Note: the PDK is modified. The flow below ran on ASAP7 with modified .lib files, in which the cells' delays, pin capacitances and power were randomly rescaled. The results are therefore not those of the original ASAP7. The other PDK files (.lef, .gds, wire RC) are unchanged.

--- config.mk ---
export PLATFORM = asap7
export DESIGN_NAME = period_scan_ctrl
export DESIGN_NICKNAME = d
export VERILOG_FILES = /design/src/rtl/period_scan_ctrl.sv
export SDC_FILE = /design/constraint.sdc
export NUM_CORES = 1
export LEC_CHECK = 0
export ABC_AREA = 0
export BUFFER_PORTS_ARGS = -buffer_cell BUFx2_ASAP7_75t_R
export CORE_ASPECT_RATIO = 1.75
export CORE_MARGIN = 1
export CORE_UTILIZATION = 66
export CORNER = TC
export DETAILED_ROUTE_END_ITERATION = 12
export GPL_ROUTABILITY_DRIVEN = 0
export PLACE_DENSITY_LB_ADDON = 0.15
export SYNTH_ARGS = -nofsm -noshare
export SYNTH_HDL_FRONTEND = slang
export SYNTH_SLANG_ARGS = --single-unit
export TC_NLDM_LIB_FILES = /design/modified/asap7sc7p5t_AO_RVT_TT_nldm_211120.lib /design/modified/asap7sc7p5t_INVBUF_RVT_TT_nldm_220122.lib /design/modified/asap7sc7p5t_OA_RVT_TT_nldm_211120.lib /design/modified/asap7sc7p5t_SIMPLE_RVT_TT_nldm_211120.lib /design/modified/asap7sc7p5t_SEQ_RVT_TT_nldm_220123.lib
--- constraint.sdc ---
# times in ps, capacitances in fF
create_clock -name clk -period 1037 [get_ports clk]
set_input_delay 51.85 -clock clk [delete_from_list [all_inputs] [get_ports clk]]
set_output_delay 51.85 -clock clk [all_outputs]
set_load 1 [all_outputs]
--- src/rtl/period_scan_ctrl.sv ---
// period_scan_ctrl: scans the string inputs, routes one wave at a time through a
// synchronizer, averages 2^AVG_LOG2 rising-edge-to-rising-edge intervals (in clk
// cycles) and hands one result per channel to the consumer over valid/ready.
module period_scan_ctrl #(
    parameter int NUM_CH   = 6,
    parameter int CNT_W    = 20,
    parameter int AVG_LOG2 = 2,
    parameter int SETTLE   = 4,
    parameter int TIMEOUT  = 500000
) (
    input  logic              clk,
    input  logic              rst,
    input  logic [NUM_CH-1:0] wave_in,
    input  logic              enable,
    input  logic              auto_scan,
    input  logic [2:0]        ch_sel,
    input  logic              res_ready,
    output logic              res_valid,
    output logic [2:0]        res_ch,
    output logic [CNT_W-1:0]  res_period,
    output logic              res_timeout,
    output logic              busy,
    output logic [2:0]        cur_ch
);

    localparam int ACC_W = CNT_W + AVG_LOG2;
    localparam int SMP_W = AVG_LOG2 + 1;
    localparam int SET_W = (SETTLE > 1) ? $clog2(SETTLE) : 1;

    localparam logic [CNT_W-1:0] CNT_MAX  = '1;
    localparam logic [CNT_W-1:0] TMO_LAST = CNT_W'(TIMEOUT - 1);
    localparam logic [SMP_W-1:0] SMP_LAST = SMP_W'((1 << AVG_LOG2) - 1);
    localparam logic [SET_W-1:0] SET_LAST = SET_W'(SETTLE - 1);
    localparam logic [2:0]       CH_LAST  = 3'(NUM_CH - 1);

    typedef enum logic [2:0] {
        S_IDLE,
        S_SELECT,
        S_ARM,
        S_MEASURE,
        S_PRESENT
    } state_t;

    state_t            r_state;
    logic [SET_W-1:0]  r_settle;
    logic [CNT_W-1:0]  r_per;
    logic [CNT_W-1:0]  r_tmo;
    logic [SMP_W-1:0]  r_smp;
    logic [ACC_W-1:0]  r_acc;
    logic [2:0]        r_cur_ch;
    logic [2:0]        r_next_ch;
    logic              r_s1, r_s2, r_s3;
    logic              r_res_valid;
    logic [2:0]        r_res_ch;
    logic [CNT_W-1:0]  r_res_period;
    logic              r_res_timeout;
    logic              r_busy;

    logic [7:0]        w_wave_pad;
    logic              w_rise;
    logic              w_tmo_hit;
    logic [2:0]        w_load_ch;
    logic [2:0]        w_next_after;
    logic [CNT_W-1:0]  w_per_inc;
    logic [ACC_W-1:0]  w_sum;

    assign w_wave_pad   = 8'(wave_in);
    assign w_rise       = r_s2 & ~r_s3;
    assign w_tmo_hit    = (r_tmo == TMO_LAST);
    assign w_per_inc    = (r_per == CNT_MAX) ? r_per : r_per + 1'b1;
    assign w_sum        = r_acc + ACC_W'(r_per);
    assign w_next_after = (w_load_ch == CH_LAST) ? 3'd0 : w_load_ch + 3'd1;

    // Channel to route on SELECT entry: round-robin pointer or clamped manual pick
    always_comb begin
        w_load_ch = 3'd0;
        if (auto_scan) begin
            w_load_ch = r_next_ch;
        end else if ({1'b0, ch_sel} < 4'(NUM_CH)) begin
            w_load_ch = ch_sel;
        end
    end

    // Two-flop synchronizer on the routed wave plus the edge-history flop
    always_ff @(posedge clk or posedge rst) begin
        if (rst) begin
            r_s1 <= 1'b0;
            r_s2 <= 1'b0;
            r_s3 <= 1'b0;
        end else begin
            r_s1 <= w_wave_pad[r_cur_ch];
            r_s2 <= r_s1;
            r_s3 <= r_s2;
        end
    end

    // Scan sequencer: settle, arm on first edge, accumulate intervals, present result
    always_ff @(posedge clk or posedge rst) begin
        if (rst) begin
            r_state       <= S_IDLE;
            r_settle      <= '0;
            r_per         <= '0;
            r_tmo         <= '0;
            r_smp         <= '0;
            r_acc         <= '0;
            r_cur_ch      <= 3'd0;
            r_next_ch     <= 3'd0;
            r_res_valid   <= 1'b0;
            r_res_ch      <= 3'd0;
            r_res_period  <= '0;
            r_res_timeout <= 1'b0;
            r_busy        <= 1'b0;
        end else begin
            case (r_state)
                S_IDLE: begin
                    if (enable) begin
                        r_state   <= S_SELECT;
                        r_busy    <= 1'b1;
                        r_cur_ch  <= w_load_ch;
                        r_next_ch <= w_next_after;
                        r_settle  <= '0;
                    end
                end
                S_SELECT: begin
                    if (!enable) begin
                        r_state <= S_IDLE;
                        r_busy  <= 1'b0;
                    end else if (r_settle == SET_LAST) begin
                        r_state <= S_ARM;
                        r_tmo   <= '0;
                        r_smp   <= '0;
                        r_acc   <= '0;
                    end else begin
                        r_settle <= r_settle + 1'b1;
                    end
                end
                S_ARM: begin
                    if (!enable) begin
                        r_state <= S_IDLE;
                        r_busy  <= 1'b0;
                    end else if (w_rise) begin
                        // An edge on the timeout cycle still counts as activity
                        r_per   <= CNT_W'(1);
                        r_tmo   <= '0;
                        r_state <= S_MEASURE;
                    end else if (w_tmo_hit) begin
                        r_res_period  <= '0;
                        r_res_timeout <= 1'b1;
                        r_res_ch      <= r_cur_ch;
                        r_res_valid   <= 1'b1;
                        r_state       <= S_PRESENT;
                    end else begin
                        r_tmo <= r_tmo + 1'b1;
                    end
                end
                S_MEASURE: begin
                    if (!enable) begin
                        r_state <= S_IDLE;
                        r_busy  <= 1'b0;
                    end else if (w_rise) begin
                        r_acc <= w_sum;
                        r_smp <= r_smp + 1'b1;
                        r_per <= CNT_W'(1);
                        r_tmo <= '0;
                        if (r_smp == SMP_LAST) begin
                            r_res_period  <= w_sum[ACC_W-1:AVG_LOG2];
                            r_res_timeout <= 1'b0;
                            r_res_ch      <= r_cur_ch;
                            r_res_valid   <= 1'b1;
                            r_state       <= S_PRESENT;
                        end
                    end else begin
                        r_per <= w_per_inc;
                        if (w_tmo_hit) begin
                            r_res_period  <= '0;
                            r_res_timeout <= 1'b1;
                            r_res_ch      <= r_cur_ch;
                            r_res_valid   <= 1'b1;
                            r_state       <= S_PRESENT;
                        end else begin
                            r_tmo <= r_tmo + 1'b1;
                        end
                    end
                end
                S_PRESENT: begin
                    // The pending result is delivered even if enable has dropped
                    if (res_ready) begin
                        r_res_valid <= 1'b0;
                        if (enable) begin
                            r_state   <= S_SELECT;
                            r_cur_ch  <= w_load_ch;
                            r_next_ch <= w_next_after;
                            r_settle  <= '0;
                        end else begin
                            r_state <= S_IDLE;
                            r_busy  <= 1'b0;
                        end
                    end
                end
                default: begin
                    r_state <= S_IDLE;
                    r_busy  <= 1'b0;
                end
            endcase
        end
    end

    assign res_valid   = r_res_valid;
    assign res_ch      = r_res_ch;
    assign res_period  = r_res_period;
    assign res_timeout = r_res_timeout;
    assign busy        = r_busy;
    assign cur_ch      = r_cur_ch;

endmodule

--- asap7_excerpts/config.mk ---
# Excerpt of asap7/config.mk
# A value set with ?= is a default, which the design's own settings replace.
export DONT_USE_CELLS          = *x1p*_ASAP7* *xp*_ASAP7*
export DONT_USE_CELLS          += SDF* ICG*
export IO_PLACER_H             ?= M4
export IO_PLACER_V             ?= M5
export MIN_ROUTING_LAYER       ?= M2
export MIN_CLK_ROUTING_LAYER   ?= M4
export MAX_ROUTING_LAYER       ?= M7
--- asap7_excerpts/tech.lef ---
# Excerpt of asap7/lef/asap7_tech_1x_201209.lef
LAYER M1
  TYPE ROUTING ;
  DIRECTION VERTICAL ;
  PITCH 0.036 ;
  WIDTH 0.018 ;
END M1
LAYER M2
  TYPE ROUTING ;
  DIRECTION HORIZONTAL ;
  WIDTH 0.018 ;
  PITCH 0.045 0.036 ;
END M2
LAYER M3
  TYPE ROUTING ;
  DIRECTION VERTICAL ;
  PITCH 0.036 ;
  WIDTH 0.018 ;
END M3
LAYER M4
  TYPE ROUTING ;
  DIRECTION HORIZONTAL ;
  PITCH 0.048 ;
  WIDTH 0.024 ;
END M4
LAYER M5
  TYPE ROUTING ;
  DIRECTION VERTICAL ;
  PITCH 0.048 ;
  WIDTH 0.024 ;
END M5
LAYER M6
  TYPE ROUTING ;
  DIRECTION HORIZONTAL ;
  PITCH 0.064 ;
  WIDTH 0.032 ;
END M6
LAYER M7
  TYPE ROUTING ;
  DIRECTION VERTICAL ;
  PITCH 0.064 ;
  WIDTH 0.032 ;
  TYPE ROUTING ;
  DIRECTION VERTICAL ;
END M7
# Excerpt of asap7/lef/asap7sc7p5t_28_R_1x_220121a.lef
SITE asap7sc7p5t
  CLASS CORE ;
  SIZE 0.054 BY 0.270 ;
END asap7sc7p5t
--- asap7_excerpts/setRC.tcl ---
# Excerpt of asap7/setRC.tcl
# Resistance in kohm and capacitance in fF, per um of wire. Final timing uses extracted values instead.
set_layer_rc -layer M2 -resistance 4.62311E-02 -capacitance 1.84542E-01
set_layer_rc -layer M3 -resistance 3.63251E-02 -capacitance 1.53955E-01
set_layer_rc -layer M4 -resistance 2.03083E-02 -capacitance 1.89434E-01
set_layer_rc -layer M5 -resistance 1.93005E-02 -capacitance 1.71593E-01
set_layer_rc -layer M6 -resistance 1.18619E-02 -capacitance 1.76146E-01
set_layer_rc -layer M7 -resistance 1.25311E-02 -capacitance 1.47030E-01
set_wire_rc -signal -resistance 3.23151E-02 -capacitance 1.73323E-01
set_wire_rc -clock -resistance 5.13971E-02 -capacitance 1.44549E-01
--- asap7_excerpts/modified/cells.lib ---
/* modified .lib (not the original values) */
/* Excerpt of the modified library that the flow read. Cells: for some kinds of gate, the type with
   the most total area after synthesis of the first run. Some cells of the worst setup path after
   synthesis of the first run are included. Delay tables are given for some arcs of that path, cut
   to the rows and columns near its slews and loads. Of an arc's conditions, only those that set its
   delay on the path are kept. The other tables are samples, cut to their first index points. Units
   and nominal conditions, the same in each file, are given once. Other cells, attributes and tables
   are omitted. */
/* /design/modified/asap7sc7p5t_AO_RVT_TT_nldm_211120.lib (modified) */
library (asap7sc7p5t_AO_RVT_TT_nldm_211120) {
  delay_model : table_lookup;
  capacitive_load_unit (1,ff);
  leakage_power_unit : "1pW";
  time_unit : "1ps";
  voltage_unit : "1V";
  input_threshold_pct_fall : 50;
  input_threshold_pct_rise : 50;
  nom_voltage : 0.7;
  output_threshold_pct_fall : 50;
  output_threshold_pct_rise : 50;
  slew_lower_threshold_pct_fall : 10;
  slew_lower_threshold_pct_rise : 10;
  slew_upper_threshold_pct_fall : 90;
  slew_upper_threshold_pct_rise : 90;
  lu_table_template (delay_template_7x7_x1) {
    variable_1 : input_net_transition;
    variable_2 : total_output_net_capacitance;
  }
  cell (AO21x1_ASAP7_75t_R) {
    area : 0.08748;
    leakage_power () {
      value : 148.026;
    }
    pin (Y) {
      direction : output;
      function : "(A1 * A2) + (B)";
      timing () {
        related_pin : "A2";
        timing_sense : positive_unate;
        timing_type : combinational;
        cell_fall (delay_template_7x7_x1) {
          index_1 ("10, 20, 40");
          index_2 ("0.72, 1.44");
          values ( \
            "26.6204, 30.5767", \
            "30.5736, 34.519", \
            "37.0417, 41.1565" \
          );
        }
      }
    }
    pin (A1) {
      direction : input;
      capacitance : 0.522663;
    }
    pin (A2) {
      direction : input;
      capacitance : 0.535819;
    }
    pin (B) {
      direction : input;
      capacitance : 0.536493;
    }
  }
}
/* /design/modified/asap7sc7p5t_INVBUF_RVT_TT_nldm_220122.lib (modified) */
library (asap7sc7p5t_INVBUF_RVT_TT_nldm_211120) {
  lu_table_template (delay_template_7x7_x1) {
    variable_1 : input_net_transition;
    variable_2 : total_output_net_capacitance;
  }
  cell (BUFx2_ASAP7_75t_R) {
    area : 0.0729;
    leakage_power () {
      value : 216.917;
    }
    pin (Y) {
      direction : output;
      function : "A";
    }
    pin (A) {
      direction : input;
      capacitance : 0.379338;
    }
  }
  cell (BUFx4f_ASAP7_75t_R) {
    area : 0.11664;
    pin (Y) {
      direction : output;
      function : "A";
      timing () {
        related_pin : "A";
        timing_sense : positive_unate;
        timing_type : combinational;
        cell_fall (delay_template_7x7_x1) {
          index_1 ("10, 20, 40");
          index_2 ("5.76, 11.52, 23.04");
          values ( \
            "28.0969, 34.6748, 46.886", \
            "32.6854, 39.2471, 51.3991", \
            "40.6768, 47.3626, 59.6111" \
          );
        }
      }
    }
    pin (A) {
      direction : input;
      capacitance : 0.712975;
    }
  }
  cell (INVx1_ASAP7_75t_R) {
    area : 0.04374;
    leakage_power () {
      value : 68.0412;
    }
    pin (Y) {
      direction : output;
      function : "!A";
      timing () {
        related_pin : "A";
        timing_sense : negative_unate;
        timing_type : combinational;
        cell_rise (delay_template_7x7_x1) {
          index_1 ("5, 10, 20");
          index_2 ("0.72, 1.44");
          values ( \
            "8.49579, 12.1047", \
            "10.7002, 14.2876", \
            "14.2596, 18.7804" \
          );
        }
      }
    }
    pin (A) {
      direction : input;
      capacitance : 0.477345;
    }
  }
}
/* /design/modified/asap7sc7p5t_OA_RVT_TT_nldm_211120.lib (modified) */
library (asap7sc7p5t_OA_RVT_TT_nldm_211120) {
  lu_table_template (delay_template_7x7_x1) {
    variable_1 : input_net_transition;
    variable_2 : total_output_net_capacitance;
  }
  power_lut_template (power_template_7x7_x1) {
    variable_1 : input_transition_time;
    variable_2 : total_output_net_capacitance;
  }
  cell (OAI21x1_ASAP7_75t_R) {
    area : 0.11664;
    pin (Y) {
      direction : output;
      function : "(!A1 * !A2) + (!B)";
      timing () {
        related_pin : "A1";
        timing_sense : negative_unate;
        timing_type : combinational;
        cell_rise (delay_template_7x7_x1) {
          index_1 ("10, 20");
          index_2 ("1.44, 2.88");
          values ( \
            "14.727, 20.4185", \
            "18.023, 23.7343" \
          );
        }
      }
    }
    pin (A1) {
      direction : input;
      capacitance : 1.1569;
    }
    pin (A2) {
      direction : input;
      capacitance : 0.990597;
    }
    pin (B) {
      direction : input;
      capacitance : 1.30072;
    }
  }
  cell (OAI22x1_ASAP7_75t_R) {
    area : 0.1458;
    leakage_power () {
      value : 401.152;
    }
    pin (Y) {
      direction : output;
      function : "(!A1 * !A2) + (!B1 * !B2)";
      internal_power () {
        related_pin : "B2";
        when : "(!A1 * A2 * !B1)";
        rise_power (power_template_7x7_x1) {
          index_1 ("5, 10");
          index_2 ("0.72, 1.44, 2.88");
          values ( \
            "0.409682, 0.410576, 0.412238", \
            "0.403196, 0.403353, 0.407822" \
          );
        }
      }
    }
    pin (A1) {
      direction : input;
      capacitance : 1.11308;
    }
    pin (A2) {
      direction : input;
      capacitance : 1.25653;
    }
    pin (B1) {
      direction : input;
      capacitance : 1.0179;
    }
    pin (B2) {
      direction : input;
      capacitance : 1.16666;
    }
  }
}
/* /design/modified/asap7sc7p5t_SIMPLE_RVT_TT_nldm_211120.lib (modified) */
library (asap7sc7p5t_SIMPLE_RVT_TT_nldm_211120) {
  lu_table_template (delay_template_7x7_x1) {
    variable_1 : input_net_transition;
    variable_2 : total_output_net_capacitance;
  }
  power_lut_template (power_template_7x7_x1) {
    variable_1 : input_transition_time;
    variable_2 : total_output_net_capacitance;
  }
  cell (AND2x2_ASAP7_75t_R) {
    area : 0.08748;
    leakage_power () {
      value : 245.649;
    }
    pin (Y) {
      direction : output;
      function : "(A * B)";
      timing () {
        related_pin : "A";
        timing_sense : positive_unate;
        timing_type : combinational;
        cell_rise (delay_template_7x7_x1) {
          index_1 ("5, 10, 20");
          index_2 ("1.44, 2.88, 5.76");
          values ( \
            "14.52, 17.1975, 21.8493", \
            "15.4251, 18.0945, 22.7643", \
            "17.1501, 19.8149, 24.4728" \
          );
        }
      }
    }
    pin (A) {
      direction : input;
      capacitance : 0.434993;
    }
    pin (B) {
      direction : input;
      capacitance : 0.47369;
    }
  }
  cell (MAJx2_ASAP7_75t_R) {
    area : 0.13122;
    leakage_power () {
      value : 300.861;
    }
    pin (Y) {
      direction : output;
      function : "(A * B) + (A * C) + (B * C)";
      timing () {
        related_pin : "C";
        timing_sense : positive_unate;
        timing_type : combinational;
        when : "(!A * B)";
        cell_fall (delay_template_7x7_x1) {
          index_1 ("20, 40");
          index_2 ("1.44, 2.88");
          values ( \
            "34.7667, 38.679", \
            "40.504, 44.4038" \
          );
        }
      }
    }
    pin (A) {
      direction : input;
      capacitance : 0.460166;
    }
    pin (B) {
      direction : input;
      capacitance : 0.868337;
    }
    pin (C) {
      direction : input;
      capacitance : 0.738438;
    }
  }
  cell (NAND2x1_ASAP7_75t_R) {
    area : 0.08748;
    leakage_power () {
      value : 218.053;
    }
    pin (Y) {
      direction : output;
      function : "(!A) + (!B)";
      timing () {
        related_pin : "A";
        timing_sense : negative_unate;
        timing_type : combinational;
        cell_rise (delay_template_7x7_x1) {
          index_1 ("5, 10");
          index_2 ("0.72, 1.44, 2.88");
          values ( \
            "9.33939, 12.0072, 17.2105", \
            "10.8833, 13.6386, 18.8246" \
          );
        }
      }
    }
    pin (A) {
      direction : input;
      capacitance : 0.990183;
    }
    pin (B) {
      direction : input;
      capacitance : 0.990331;
    }
  }
  cell (NOR2x1_ASAP7_75t_R) {
    area : 0.08748;
    leakage_power () {
      value : 127.197;
    }
    pin (Y) {
      direction : output;
      function : "(!A * !B)";
      timing () {
        related_pin : "A";
        timing_sense : negative_unate;
        timing_type : combinational;
        cell_rise (delay_template_7x7_x1) {
          index_1 ("10, 20, 40");
          index_2 ("0.72, 1.44");
          values ( \
            "8.27587, 10.4459", \
            "10.1078, 12.5224", \
            "12.5507, 15.4593" \
          );
        }
      }
    }
    pin (A) {
      direction : input;
      capacitance : 0.811102;
    }
    pin (B) {
      direction : input;
      capacitance : 0.823916;
    }
  }
  cell (OR3x1_ASAP7_75t_R) {
    area : 0.08748;
    leakage_power () {
      value : 148.18;
    }
    pin (Y) {
      direction : output;
      function : "(A) + (B) + (C)";
      timing () {
        related_pin : "A";
        timing_sense : positive_unate;
        timing_type : combinational;
        cell_rise (delay_template_7x7_x1) {
          index_1 ("5, 10");
          index_2 ("0.72, 1.44");
          values ( \
            "10.3777, 12.7647", \
            "11.6847, 14.0672" \
          );
        }
      }
    }
    pin (A) {
      direction : input;
      capacitance : 0.461377;
    }
    pin (B) {
      direction : input;
      capacitance : 0.431388;
    }
    pin (C) {
      direction : input;
      capacitance : 0.431611;
    }
  }
  cell (TIEHIx1_ASAP7_75t_R) {
    area : 0.04374;
    leakage_power () {
      value : 1.15742;
    }
    pin (H) {
      direction : output;
      function : "1";
    }
  }
  cell (XOR2x2_ASAP7_75t_R) {
    area : 0.16038;
    leakage_power () {
      value : 516.877;
    }
    pin (Y) {
      direction : output;
      function : "(A * !B) + (!A * B)";
      timing () {
        related_pin : "A";
        timing_sense : positive_unate;
        timing_type : combinational;
        when : "!B";
        cell_rise (delay_template_7x7_x1) {
          index_1 ("5, 10, 20");
          index_2 ("1.44, 2.88");
          values ( \
            "16.798, 19.6469", \
            "17.6777, 20.5247", \
            "19.3088, 22.1425" \
          );
        }
      }
      internal_power () {
        related_pin : "B";
        when : "!A";
        rise_power (power_template_7x7_x1) {
          index_1 ("5, 10, 20");
          index_2 ("1.44, 2.88");
          values ( \
            "0.13468, 0.138892", \
            "0.132774, 0.137219", \
            "0.130878, 0.134836" \
          );
        }
      }
    }
    pin (A) {
      direction : input;
      capacitance : 0.745878;
    }
    pin (B) {
      direction : input;
      capacitance : 0.787345;
    }
  }
}
/* /design/modified/asap7sc7p5t_SEQ_RVT_TT_nldm_220123.lib (modified) */
library (asap7sc7p5t_SEQ_RVT_TT_nldm_220123) {
  lu_table_template (delay_template_7x7) {
    variable_1 : input_net_transition;
    variable_2 : total_output_net_capacitance;
  }
  power_lut_template (passive_power_template_7x1) {
    variable_1 : input_transition_time;
  }
  cell (DFFASRHQNx1_ASAP7_75t_R) {
    area : 0.37908;
    leakage_power () {
      value : 386.664;
    }
    pin (QN) {
      direction : output;
      function : "IQN";
      timing () {
        related_pin : "CLK";
        timing_sense : non_unate;
        timing_type : rising_edge;
        cell_fall (delay_template_7x7) {
          index_1 ("5, 10, 20");
          index_2 ("0.72, 1.44, 2.88");
          values ( \
            "62.2564, 69.1783, 79.9872", \
            "64.2931, 71.2309, 82.045", \
            "68.2884, 75.2281, 86.0444" \
          );
        }
      }
    }
    pin (CLK) {
      direction : input;
      capacitance : 0.374948;
      internal_power () {
        when : "(!D * !RESETN * !SETN * !QN)";
        rise_power (passive_power_template_7x1) {
          index_1 ("5, 10");
          values ( \
            "0.19225, 0.190158" \
          );
        }
      }
    }
    pin (D) {
      direction : input;
      capacitance : 0.45496;
    }
    pin (RESETN) {
      direction : input;
      capacitance : 0.59923;
    }
    pin (SETN) {
      direction : input;
      capacitance : 0.874355;
    }
    ff (IQN,IQNN) {
      clear : "!SETN";
      clocked_on : "CLK";
      next_state : "!D";
      preset : "!RESETN";
    }
  }
}
# results with the modified .lib
=== Word level (Yosys, flattened, before mapping) ===
Cells that the tools add are included.

* Output and inout port bits: 29
* Bits in registers: 105
* Logic and storage cells: 152

* Eq/ne operators: 25
* Reductions and logical operators: 18
* Magnitude comparators: 2
* Muxes and demuxes: 83
* Add/subtract/negate cells: 6
* Bitwise logic cells: 2

{| class="wikitable"
|+ Operators with widths
! cell !! count
|-
| $mux W20 || 16
|-
| $pmux W20 S2 || 3
|-
| $mux W22 || 4
|-
| $mux W3 || 27
|-
| $pmux W22 S2 || 1
|-
| $add A20 B1 Y20 const B || 2
|-
| $pmux W3 S2 || 4
|-
| $add A22 B20 Y22 || 1
|-
| $eq A20 B19 Y1 const B || 1
|-
| $eq A20 B20 Y1 const B || 1
|-
| $ne A2 B2 Y1 const B || 10
|-
| $reduce_and A5 Y1 || 4
|-
| $mux W1 || 18
|-
| $pmux W3 S5 || 1
|-
| $ne A3 B3 Y1 const B || 4
|-
| $eq A3 B2 Y1 const B || 3
|-
| $mux W2 || 4
|-
| $reduce_and A4 Y1 || 2
|-
| $reduce_bool A2 Y1 || 4
|-
| $add A3 B1 Y3 const B || 2
|-
| $eq A3 B3 Y1 const B || 2
|-
| $pmux W1 S3 || 2
|-
| $pmux W2 S3 || 1
|-
| $reduce_and A6 Y1 || 1
|-
| other kinds (16) || 18
|}

=== Depth between registers and ports, before layout ===
Gate-level depths: netlist of the first run.

* Depth in word-level cells: 8
* Mapped depth: 12
* Mapped depth without buffers: 10

=== Worst setup path after synthesis of the first run ===
Ideal clock, no wire load.

* Path kind: reg-to-reg
* Start point: register r_per[0]
* End point: register r_res_period[18] (netlist: res_period[18])
* Cell stages (with the launch flop): 13
* Library setup time: 32.6 ps
* Setup slack: 614.5 ps
* Arrival time: 389.9 ps
* Required time: 1004.4 ps
* Cell sequence: DFFASRHQNx1 > BUFx4f > NOR2x1 > FAx1 > MAJx2 > OA21x2 > OAI21x1 > AOI21x1 > AO21x1 > BUFx2 > OA211x2 > AO21x1 > OAI21x1

* Longest elaborated chain between the ends: 5

{| class="wikitable"
|+ RTL lines
! what !! RTL line !! source
|-
| start, declared || 46 || <nowiki>logic [CNT_W-1:0] r_per;</nowiki>
|-
| start signal, assigned || 173 || <nowiki>r_per <= w_per_inc;</nowiki>
|-
| $add A22 B20 Y22 || 71 || <nowiki>assign w_sum = r_acc + ACC_W'(r_per);</nowiki>
|-
| $mux W20 || 165 || <nowiki>if (r_smp == SMP_LAST) begin</nowiki>
|-
| $mux W20 || 160 || <nowiki>end else if (w_rise) begin</nowiki>
|-
| $mux W20 || 157 || <nowiki>if (!enable) begin</nowiki>
|-
| $pmux W20 S2 || 114 || <nowiki>case (r_state)</nowiki>
|-
| end signal, assigned || 166 || <nowiki>r_res_period <= w_sum[ACC_W-1:AVG_LOG2];</nowiki>
|-
| end, declared || 55 || <nowiki>logic [CNT_W-1:0] r_res_period;</nowiki>
|}

No other way between the ends. The select of a mux whose other input is x is not followed.
A chain may end at the register's enable or synchronous reset.

=== Final worst setup path of the first run ===
* Start point: register r_state[2]
* End point: register r_acc[2]

* Longest elaborated chain between the ends: 3
* Elaborated cells on any way between the ends: 9
* Those cells by class: 6 x eq/ne; 1 x mux; 2 x reduce/logical

{| class="wikitable"
|+ RTL lines
! what !! RTL line !! source
|-
| start, declared || 44 || <nowiki>state_t r_state;</nowiki>
|-
| start signal, assigned || 100 || <nowiki>r_state <= S_IDLE;</nowiki>
|-
| start signal, assigned || 117 || <nowiki>r_state <= S_SELECT;</nowiki>
|-
| start signal, assigned || 126 || <nowiki>r_state <= S_IDLE;</nowiki>
|-
| $eq A3 B2 Y1 / $eq A3 B1 Y1 (equally long branches) || 114 ||
|-
| $ne A2 B2 Y1 (no source line) / $reduce_bool A2 Y1 (equally long branches) || -- ||
|-
| $reduce_and A5 Y1 (no source line) || -- ||
|-
| end signal, assigned || 161 || <nowiki>r_acc <= w_sum;</nowiki>
|-
| end, declared || 49 || <nowiki>logic [ACC_W-1:0] r_acc;</nowiki>
|}

Parallel ways exist; a longest one is shown, timed or not.

=== Cells and area after synthesis of the first run, for the excerpt's cell types ===
{| class="wikitable"
|+ Cells by type
! cell !! count !! area of all instances (µm²)
|-
| DFFASRHQNx1 || 105 || 39.803
|-
| OAI22x1 || 36 || 5.249
|-
| XOR2x2 || 30 || 4.811
|-
| OAI21x1 || 34 || 3.966
|-
| AO21x1 || 40 || 3.499
|-
| AND2x2 || 35 || 3.062
|-
| NAND2x1 || 35 || 3.062
|-
| BUFx2 || 40 || 2.916
|-
| OR3x1 || 32 || 2.799
|-
| INVx1 || 60 || 2.624
|-
| MAJx2 || 15 || 1.968
|-
| NOR2x1 || 12 || 1.050
|-
| BUFx4f || 3 || 0.350
|-
| TIEHIx1 || 1 || 0.044
|-
| other types (27) || 193 || 21.651
|-
| total || 671 || 96.855
|}

=== Cell delays on the worst setup path before layout of the first run ===
Ideal clock, no wire load.

* Path kind: reg-to-reg
* Clock arrival at the launching flip-flop: 0.0 ps

{| class="wikitable"
|+ Arcs
! cell !! timing arc !! edge in and out !! input slew (ps) !! output load (fF) !! arc delay (ps)
|-
| DFFASRHQNx1 || CLK->QN || rise->fall || 0.0 || 1.33 || 66.0
|-
| BUFx4f || A->Y || fall->fall || 31.8 || 6.91 || 38.7
|-
| NOR2x1 || A->Y || fall->rise || 21.1 || 1.15 || 11.7
|-
| FAx1 || CI->CON || rise->fall || 18.1 || 1.52 || 25.4
|-
| MAJx2 || C->Y || fall->fall || 38.2 || 1.35 || 39.7
|-
| OA21x2 || A2->Y || fall->fall || 13.2 || 1.14 || 25.4
|-
| OAI21x1 || A1->Y || fall->rise || 10.4 || 2.86 || 20.5
|-
| AOI21x1 || A1->Y || rise->fall || 32.8 || 0.99 || 20.7
|-
| AO21x1 || A1->Y || fall->fall || 22.7 || 0.38 || 31.1
|-
| BUFx2 || A->Y || fall->fall || 10.4 || 5.65 || 35.8
|-
| OA211x2 || A1->Y || fall->fall || 29.3 || 0.54 || 35.1
|-
| AO21x1 || A2->Y || fall->fall || 12.5 || 1.30 || 30.8
|-
| OAI21x1 || B->Y || fall->rise || 19.1 || 0.45 || 9.0
|}

* Arrival time: 389.9 ps
* Required time: 1004.4 ps
* Setup slack: 614.5 ps

# results with the modified .lib
==> flow_summary_export.csv, run 1 <==
group,metric,value,unit
outcome,status,"finished clean",
clocking,cts_tree,"done",
clocking,insertion_delay,81,ps
worst_setup_path,start_kind,"flip-flop",
synthesis,ys_warn_count,1,
worst_setup_path,critPathSlowestCell,"AND5x1",
worst_setup_path,worstPathCellList,"INVx2 > AO211x2 > AND5x1 > NAND2x1 > BUFx6f > OAI21x1 > AO21x1",
routing,ant_nets,0,
pwr,leakagePower,124,nW
synthesis,synthSimpleGateAreaFrac,19.2,%
routing,vias,6501,
timing,fmax,1.83,GHz
place,hpwl,1370,um
clocking,htreeDepth,3,
routing,wl,1820,um
floorplanning,core,145,sq um
finish,drive_above_1_share,31.5,%
clocking,clkSinkCount,105,
clocking,cts_root_buf,"BUFx4",
synthesis,synth-xor-area-share,7.78,%
floorplanning,die_w,11.2,um
finish,postLayoutCellArea,106,sq um
place,place_area,104,sq um
worst_setup_path,crit_fanout,24,
synthesis,synth_top_area_share,41.1,%
pwr,vdd_drop_max,1610,uV
finish,diodes,0,
floorplanning,start_util,66.6,%
worst_setup_path,endpoint_kind,"flip-flop",
pwr,total_power,0.516,mW
grt,grt_pass1_wl,2910,um
floorplanning,fp.dieH,18.0,um
synthesis,syn_area_per_cell,0.144,sq um
clocking,path_clk_slew,35,ps
finish,fin_util,72.7,%
synthesis,synth.area.top_cells,"DFFASRHQNx1 41%, OAI22x1 5.4%, XOR2x2 5.0%, OAI21x1 4.1%, AO21x1 3.6%",
routing,avgViaCountPerCell,7.20,
grt,grt.total_usage,11.1,%
timing,final.min_clock_period,545,ps
pwr,combPwrFrac,53.6,%
place,preCtsSetupSlack,505,ps
timing,hold_violations,0,
finish,layout_common_cells,"105 x DFFASRHQNx1, 105 x TIEHIx1, 59 x INVx1",
clocking,cts_setup_buffers,0,
grt,grt-ovfl-total,0,
hold_path,hold_path_class,"in -> async",
routing,wl_per_cell,2.01,um
routing,firstDrtPassIters,3,
floorplanning,die_area,201,sq um
synthesis,ys_types,41,
synthesis,synth_fa_ha_area_share,2.39,%
worst_setup_path,worstPathArrival,607,ps
synthesis,netlist_instances,671,
floorplanning,io_pins,43,
timing,finalSetupViolCount,0,
place,portBuffers,42,
worst_setup_path,reg2reg_slack,492,ps
timing,final.setup.worst_slack,492,ps
timing,tightest_slew,216,ps
synthesis,syn_area,96.9,sq um
timing,rsz0062_at_grt,"false",
pwr,p_int,0.272,mW
pwr,clockPowerShare,9.2,%
synthesis,synth-compound-area-share,22.2,%
synthesis,async_flop_share,100,%
pwr,power.density,4880,nW/um^2
timing,relSlewSlack,32.4,%
grt,grt_max_degree,106,
routing,drt-initial-drc-count,172,
flow_run,cap_violations,0,
worst_setup_path,worst_ep_required_time,1098,ps
worst_setup_path,cpPeakStageDelay,119,ps
timing,final_max_slew_viol_count,0,
clocking,clk_path_buf_depth,2,
synthesis,synth_top_cell_by_area,"DFFASRHQNx1",
synthesis,synth_seq_cells,105,
pwr,switching_share,47.2,%
routing,drcViolationCount,0,
clocking,cts_buffers,9,
worst_setup_path,path_class,"reg -> reg",
timing,timing.hold.ws,3.49,ps
synthesis,synth_comb_area_leader,"compound AO/OA/AOI/OAI gates",
finish,nets,796,
finish,layout.cells.non_filler,903,
place,place_inst,887,
timing,setup_tns,0,ps
synthesis,synthFlopType,"DFFASRHQNx1",
timing,timing.final.crit_share,52.6,%
timing,finClkSkew,6.32,ps
pwr,p_seq_share,37.2,%
synthesis,seq_area_frac_synth,41.1,%
pwr,p_switching,0.243,mW
grt,grt_pass1_vias,6082,
floorplanning,placementRows,59,
finish,syn_to_final_growth,9.12,%
[logic make-up (layout without fill, tap and decap cells)]
family	Yosys count	count (layout)
buffers and inverters	114	124
DFF	105	105
and+or+nand+nor	202	202
xor gates and xnor gates	47	47
AOI/OAI and AO/OA	185	185
adders and majority gates	17	17
other	1	105
[synth_stat cells (24+ instances only)]
library cell	number
DFFASRHQNx1	105
INVx1	60
AO21x1	40
BUFx2	40
OAI22x1	36
AND2x2	35
NAND2x1	35
OAI21x1	34
OR3x1	32
OR2x2	31
OA21x2	30
XOR2x2	30
AND3x1	24
[final timing paths]
path                       startpoint          end  cells past startpoint
hold reg to reg                  r_s1         r_s2                      1
max in group asynchronous         rst    r_acc[10]                      3
min in group clk               enable  r_settle[0]                      3
setup reg to reg           r_state[2]     r_acc[2]                      7
hold / removal                    rst    r_acc[21]                      3
setup / recovery           r_state[2]     r_acc[2]                      7
[metal layers]
layer	track usage (%)	vias up	wire length [um]
M7	0	-	0
M2	21.0	3711	567
M1	-	2404	-
M6	0	0	0
M4	1.61	50	110
M5	3.18	0	55
M3	27.4	336	1080
[worst max-delay path: cells and delay by family, from the launching register on]
kind                   cells  cell delay, ps
AOI/OAI and AO/OA          3              98
buffers and inverters      2              98
DFF                        1             105
and+or+nand+nor            2             217
[timing repair]
action,CTS,global route
hold endpoints to repair,1,0
hold buffers,1,0
resized for setup,0,0
[registers in the layout, indices dropped and copies added (netlist names), 2 cells and up]
name        cells
r_acc          22
r_per          20
r_tmo          20
res_period     20
cur_ch          3
r_next_ch       3
r_smp           3
r_state         3
res_ch          3
r_settle        2
[layout make-up]
type | count | area, sq um
Fill cell | 765 | 39.7
Sequential cell | 105 | 39.8
Tie cell | 105 | 4.59
Timing Repair Buffer | 47 | 3.72
Clock inverter | 5 | 0.394
Inverter | 62 | 2.77
Multi-Input combinational cell | 451 | 50.0
Tap cell | 118 | 3.44
Clock buffer | 10 | 0.991
[power by group through the flow]
stage	logic, mW	registers, mW	clock network (mW)
after CTS	0.276	0.191	0.0477
after detailed placement	0.274	0.194	0
after global placement	0.270	0.192	0
final	0.276	0.192	0.0475
after global routing	0.289	0.196	0.0513
after floorplan	0.273	0.157	0
No activity file was read; power rests on OpenSTA's default activity.
==> run 2: changes to the inputs <==
--- a/config.mk
+++ b/config.mk
@@ -5,11 +5,11 @@
 export SDC_FILE = /design/constraint.sdc
 export NUM_CORES = 1
 export LEC_CHECK = 0
-export ABC_AREA = 0
+export ABC_AREA = 1
 export BUFFER_PORTS_ARGS = -buffer_cell BUFx2_ASAP7_75t_R
 export CORE_ASPECT_RATIO = 1.75
 export CORE_MARGIN = 1
-export CORE_UTILIZATION = 66
+export CORE_UTILIZATION = 56
 export CORNER = TC
 export DETAILED_ROUTE_END_ITERATION = 12
 export GPL_ROUTABILITY_DRIVEN = 0
==> constraint.sdc (replaced) <==
# times in ps, capacitances in fF
create_clock -name clk -period 490 [get_ports clk]
set_input_delay 24.5 -clock clk [delete_from_list [all_inputs] [get_ports clk]]
set_output_delay 24.5 -clock clk [all_outputs]
set_load 1 [all_outputs]
# results with the modified .lib
==> run 2 against run 1 <==
  * Register-to-register slack got worse by 390 ps
  * Fmax rose by 41%
  * Via count rose by 9.9%
  * Clock skew rose by 0.15 ps
  * Sequential share of layout area decreased by 5.0 points
  * Critical path depth up 1
  * Setup slack worse by 390 ps
  * Area after synthesis rose by 15%
  * Largest power group unchanged
  * Highest routed layer unchanged
==> flow_summary_export.csv, run 2 <==
group,metric,value,unit
clocking,cts_root_buf,"BUFx4",
timing,relSlewSlack,38.9,%
routing,wl_per_cell,1.86,um
worst_setup_path,startpoint,"r_state[0]",
floorplanning,die_w,12.7,um
timing,rsz0062_at_grt,"false",
worst_setup_path,path_class,"reg -> reg",
routing,ant_nets,0,
synthesis,async_flop_share,100,%
synthesis,ys_warn_count,1,
worst_setup_path,critPathSlowestCell,"DFFASRHQNx1",
synthesis,synth_top_cell_by_area,"DFFASRHQNx1",
worst_setup_path,timing.rr.end,"r_smp[1]",
timing,hold_violations,0,
finish,largest_reg_flops,22,
finish,largest-register,"r_acc",
outcome,status,"finished clean",
grt,grt.total_usage,9.82,%
synthesis,seq_area_frac_synth,35.6,%
clocking,hold_buffers,9,
place,hpwl,1660,um
worst_setup_path,worstPathArrival,454,ps
timing,fmax,2.58,GHz
floorplanning,die_area,262,sq um
synthesis,synth.area.top_cells,"DFFASRHQNx1 36%, NOR2x1 9.8%, XOR2x2 7.6%, OAI21x1 6.6%, NAND2x1 6.5%",
clocking,cts_tree,"done",
floorplanning,core,195,sq um
routing,drcViolationCount,0,
finish,drive_above_1_share,22.7,%
synthesis,syn_area_per_cell,0.132,sq um
grt,grt-ovfl-total,0,
routing,drt-initial-drc-count,126,
grt,grt_pass1_vias,6765,
timing,timing.final.crit_share,79.2,%
hold_path,hold_path_class,"in -> async",
floorplanning,fp.dieH,20.7,um
pwr,leakagePower,155,nW
worst_setup_path,reg2reg_slack,102,ps
worst_setup_path,crit_family,"simple AND/OR/NAND/NOR gates",
finish,diodes,0,
timing,final_max_slew_viol_count,0,
synthesis,synthFlopType,"DFFASRHQNx1",
synthesis,synth_top_area_share,35.6,%
clocking,insertion_delay,84,ps
finish,layout_common_cells,"125 x NOR2x1, 117 x INVx1, 105 x DFFASRHQNx1, 105 x TIEHIx1, 83 x NAND2x1",
clocking,post_cts_resized,0,
clocking,clkSinkCount,105,
clocking,path_clk_slew,35,ps
grt,grt_pass1_wl,3310,um
synthesis,yosys.cell_count.top_type,"NOR2x1",
finish,nets,987,
routing,avgViaCountPerCell,6.42,
worst_setup_path,crit_fanout,19,
worst_setup_path,critical_path_buf_inv_count,2,
worst_setup_path,setup.worst_path.end,"r_smp[1]",
worst_setup_path,cpPeakStageDelay,100,ps
worst_setup_path,start_kind,"flip-flop",
synthesis,synth_seq_cells,105,
pwr,vdd_drop_max,3780,uV
worst_setup_path,endpoint_kind,"flip-flop",
clocking,htreeDepth,3,
synthesis,synth_common_cells,"125 x NOR2x1, 118 x INVx1, 105 x DFFASRHQNx1",
clocking,clk_path_buf_depth,2,
worst_setup_path,rr_startpoint,"r_state[0]",
worst_setup_path,worstPathCellList,"INVx2 > AND3x1 > OA21x2 > NOR2x1 > AND3x1 > INVx2 > OA21x2 > NOR2x1",
synthesis,ys_types,36,
clocking,cts_setup_buffers,0,
timing,finClkSkew,6.48,ps
grt,grt_max_degree,59,
finish,nFillCells,1159,
routing,vias,7145,
routing,firstDrtPassIters,4,
clocking,cts_buffers,9,
timing,final.min_clock_period,388,ps
synthesis,netlist_instances,849,
floorplanning,io_pins,43,
worst_setup_path,cp_num_cells,8,
place,portBuffers,42,
floorplanning,start_util,57.2,%
pwr,total_power,1.06,mW
flow_run,cap_violations,0,
finish,syn_to_final_growth,9.05,%
routing,wl,2070,um
synthesis,syn_area,112,sq um
timing,setup_tns,0,ps
timing,finalSetupViolCount,0,
timing,tightest_slew,196,ps
worst_setup_path,worst_ep_required_time,556,ps
finish,final_common_cell,"NOR2x1",
pwr,power.density,8720,nW/um^2
floorplanning,placementRows,68,
worst_setup_path,reg2reg_depth,8,
run 2: worst min-delay path by stage:
stage / start / endpoint / slack [ps] / cells after the start
floorplan: res_ready / r_state[2] / 54 / 2
global placement: r_s1 / r_s2 / 56 / 1
detailed placement: r_s1 / r_s2 / 59 / 1
CTS: wave_in[2] / r_s1 / 1 / 4
global route: ch_sel[0] / r_next_ch[1] / 2 / 6
finish: rst / r_settle[0] / 4 / 4
run 2: per-layer routing:
layer / wire, um / up-vias / track usage (%)
M1: - / 2825 / -
M2: 636 / 4041 / 17.6
M3: 1290 / 225 / 25.0
M4: 81 / 54 / 1.37
M5: 57 / 0 / 2.67
M6: 0 / 0 / 0
M7: 0 / - / 0
run 2: power breakdown:
part | total [mW] | switching [mW] | internal [mW]
Sequential | 0.363 | 0.116 | 0.247
Clock | 0.108 | 0.0713 | 0.0366
Combinational | 0.592 | 0.352 | 0.240
run 2: tightest hold or removal path: cells and delay by family:
| family | cells | cell delay (ps) |
|---|---|---|
| buffers and inverters | 4 | 114 |
run 2: final cells by class:
type                    count  area, sq um  share of cell area (%)
repair buffers             55         4.23                    3.47
tie cells                 105         4.59                    3.77
clock buffers              13         1.34                    1.10
clock inverters             3        0.277                   0.227
flip-flops and latches    105         39.8                    32.7
inverters                 127         5.76                    4.73
multi-input cells         569         61.9                    50.8
well taps                 136         3.97                    3.25
run 2: cell families after synthesis:
kind of cell / Yosys count / share of synthesized area (%)
simple gates: 343 / 29.0
buf+inv: 174 / 8.95
compound gates: 161 / 17.0
flops: 105 / 35.6
xor+xnor: 63 / 9.04
fa+ha+maj: 2 / 0.300
other cells: 1 / 0.0391
run 2: per-stage QoR:
stage / hold slack [ps] / area (sq um) / util [%] / instances / setup WS (ps)
final: 3.83 / 122 / 62.4 / 1113 / 102
after global routing: 1.86 / 122 / 62.4 / 1113 / 88.8
after CTS: 1.19 / 122 / 62.4 / 1112 / 103
after detailed placement: 58.5 / 120 / 61.2 / 1087 / 111
after global placement: 55.9 / 120 / 61.2 / 1087 / 114
after floorplan: 53.6 / 116 / - / 953 / 189
==> run 3: changes to the inputs <==
--- a/config.mk
+++ b/config.mk
@@ -9,7 +9,7 @@
 export BUFFER_PORTS_ARGS = -buffer_cell BUFx2_ASAP7_75t_R
 export CORE_ASPECT_RATIO = 1.75
 export CORE_MARGIN = 1
-export CORE_UTILIZATION = 56
+export CORE_UTILIZATION = 62
 export CORNER = TC
 export DETAILED_ROUTE_END_ITERATION = 12
 export GPL_ROUTABILITY_DRIVEN = 0
==> constraint.sdc (replaced) <==
# times in ps, capacitances in fF
create_clock -name clk -period 400 [get_ports clk]
set_input_delay 20 -clock clk [delete_from_list [all_inputs] [get_ports clk]]
set_output_delay 20 -clock clk [all_outputs]
set_load 1 [all_outputs]
# results with the modified .lib
==> run 3 against run 2 <==
  * Fmax increased by 9.6%
  * Sequential share of layout area shrank 0.31 points
  * Sequential power up 21%
  * Final cell count up 0.54%
  * Count of clock-buffer cells in the layout fell by 3
  * Clock power rose by 20%
  * Hold slack improved by 0.88 ps
  * Combinational power is 25% higher
  * Die area shrank 8.5%
  * Clock skew up 1.2 ps
  * Core utilization up 7.0 points
  * Wire length rose by 0.82%
==> flow_summary_export.csv, run 3 (synthesis gave the netlist of run 2 again) <==
group,metric,value,unit
pwr,leakagePower,158,nW
routing,ant_nets,0,
worst_setup_path,crit_family,"simple AND/OR/NAND/NOR gates",
pwr,switching_share,51.0,%
timing,relSlewSlack,38.4,%
finish,postLayoutCellArea,123,sq um
worst_setup_path,worstPathArrival,420,ps
hold_path,hold_start,"auto_scan",
pwr,p_seq_share,33.5,%
flow_run,cap_violations,0,
place,portBuffers,42,
clocking,hold_buffers,12,
finish,drive_above_1_share,23.7,%
clocking,clkSinkCount,105,
pwr,p_int,0.642,mW
clocking,cts_root_buf,"BUFx4",
floorplanning,start_util,63.1,%
worst_setup_path,endpoint_kind,"flip-flop",
clocking,insertion_delay,84,ps
clocking,cts_tree,"done",
clocking,clk_path_buf_depth,2,
floorplanning,die_w,12.1,um
finish,fin_util,69.4,%
clocking,post_cts_resized,0,
timing,final_max_slew_viol_count,0,
clocking,cts_setup_buffers,0,
grt,grt-ovfl-total,0,
timing,rsz0062_at_grt,"false",
routing,wl_m2,628,um
worst_setup_path,critical_path_buf_inv_count,2,
timing,finClkSkew,7.71,ps
worst_setup_path,timing.rr.end,"r_per[0]",
worst_setup_path,crit_fanout,14,
worst_setup_path,path_class,"reg -> reg",
finish,layout_common_cells,"125 x NOR2x1, 117 x INVx1, 105 x DFFASRHQNx1, 105 x TIEHIx1, 83 x NAND2x1",
routing,vias,7242,
worst_setup_path,worst_ep_required_time,465,ps
finish,diodes,0,
routing,drt-initial-drc-count,98,
grt,grt_pass1_vias,6816,
routing,wl_m3,1290,um
routing,avgViaCountPerCell,6.47,
finish,largest-register,"r_acc",
floorplanning,core,177,sq um
pwr,p_switching,0.668,mW
worst_setup_path,reg2reg_slack,46,ps
outcome,status,"finished clean",
worst_setup_path,reg2reg_depth,8,
grt,grt_pass1_wl,3270,um
pwr,vdd_drop_max,4520,uV
finish,largest_reg_flops,22,
clocking,path_clk_slew,39,ps
timing,setup_tns,0,ps
finish,nets,999,
timing,finalSetupViolCount,0,
grt,grt_max_degree,106,
grt,grt.total_usage,10.7,%
hold_path,hold_path_class,"in -> reg",
routing,wl_m4,90,um
worst_setup_path,critPathSlowestCell,"DFFASRHQNx1",
place,hpwl,1650,um
finish,final_common_cell,"NOR2x1",
floorplanning,placementRows,65,
timing,hold_violations,0,
timing,fmax,2.82,GHz
worst_setup_path,rr_startpoint,"r_state[0]",
worst_setup_path,cpPeakStageDelay,105,ps
finish,nFillCells,1045,
routing,drcViolationCount,0,
floorplanning,fp.dieH,19.8,um
worst_setup_path,worstPathCellList,"INVx2 > AND3x1 > INVx1 > OR3x1 > NOR3x1 > NOR2x2 > NAND2x2 > OA21x2",
pwr,power.density,10700,nW/um^2
timing,timing.final.crit_share,88.6,%
hold_path,hold_depth,5,
place,place_area,120,sq um
routing,wl_per_cell,1.86,um
clocking,htreeDepth,3,
routing,top_layer,"M5",
timing,final.min_clock_period,354,ps
hold_path,holdPathEnd,"r_next_ch[0]",
floorplanning,io_pins,43,
worst_setup_path,start_kind,"flip-flop",
pwr,combPwrFrac,56.6,%
routing,firstDrtPassIters,4,
finish,syn_to_final_growth,10.1,%
timing,tightest_slew,197,ps
floorplanning,die_area,240,sq um
pwr,clockPowerShare,9.9,%
clocking,cts_buffers,9,
routing,wl,2080,um
-- run 3: cell types whose count changed in the layout (fill, tap and decap cells not counted), moves of 2 or more --
| cell | before | now |
|---|---|---|
| BUFx2 | 53 | 60 |
| BUFx6f | 3 | 8 |
| BUFx4f | 3 | 0 |
| INVx4 | 0 | 3 |
| INVx5 | 2 | 0 |
-- run 3: metrics by stage --
stage	instances	setup WS (ps)	hold WS, ps	total power [mW]
after floorplan	953	98.9	49.1	1.09
after global placement	1086	60.4	55.9	1.18
after detailed placement	1086	58.6	55.9	1.18
after CTS	1114	48.4	0.254	1.31
after global routing	1119	35.4	0.113	1.37
final	1119	45.7	4.72	1.31
-- run 3: metal layers --
layer  track usage, %  up-vias
M5               3.01        0
M3               27.4      249
M6                  0        0
M1                  -     2849
M4               1.44       62
M7                  0        -
M2               18.9     4082
-- run 3: how the worst max path moves through the flow --
stage                          start             to  slack, ps  depth (start not counted)
after detailed placement  r_state[2]  res_period[5]         59                          9
final                     r_state[0]       r_per[0]         46                          8
after CTS                 r_state[0]       r_per[0]         48                          8
after global routing      r_state[0]       r_per[0]         35                          8
after global placement    r_state[0]       r_per[0]         60                          8
after floorplan             r_tmo[2]       r_tmo[4]         99                          9
-- run 3: cell type report --
type | count | area (sq um) | share of cell area (%)
clock buffer | 10 | 0.991 | 0.806
clock inverter | 6 | 0.714 | 0.581
inverter | 127 | 5.76 | 4.68
multi-input combinational | 569 | 61.9 | 50.3
sequential | 105 | 39.8 | 32.4
tap | 130 | 3.79 | 3.08
tie | 105 | 4.59 | 3.73
timing repair buffer | 67 | 5.47 | 4.44
-- run 3: worst min-delay path, stage by stage --
cell,delay (ps)
BUFx2,20
INVx1,17
OA21x2,31
NAND2x1,13
OAI21x1,8
-- run 3: power by group through the flow --
stage | logic [mW] | clock network (mW) | registers, mW
2_1_floorplan | 0.717 | 0 | 0.371
3_3_place_gp | 0.734 | 0 | 0.445
6_report | 0.741 | 0.130 | 0.439
3_5_place_dp | 0.736 | 0 | 0.446
4_1_cts | 0.741 | 0.130 | 0.440
5_1_grt | 0.778 | 0.139 | 0.449
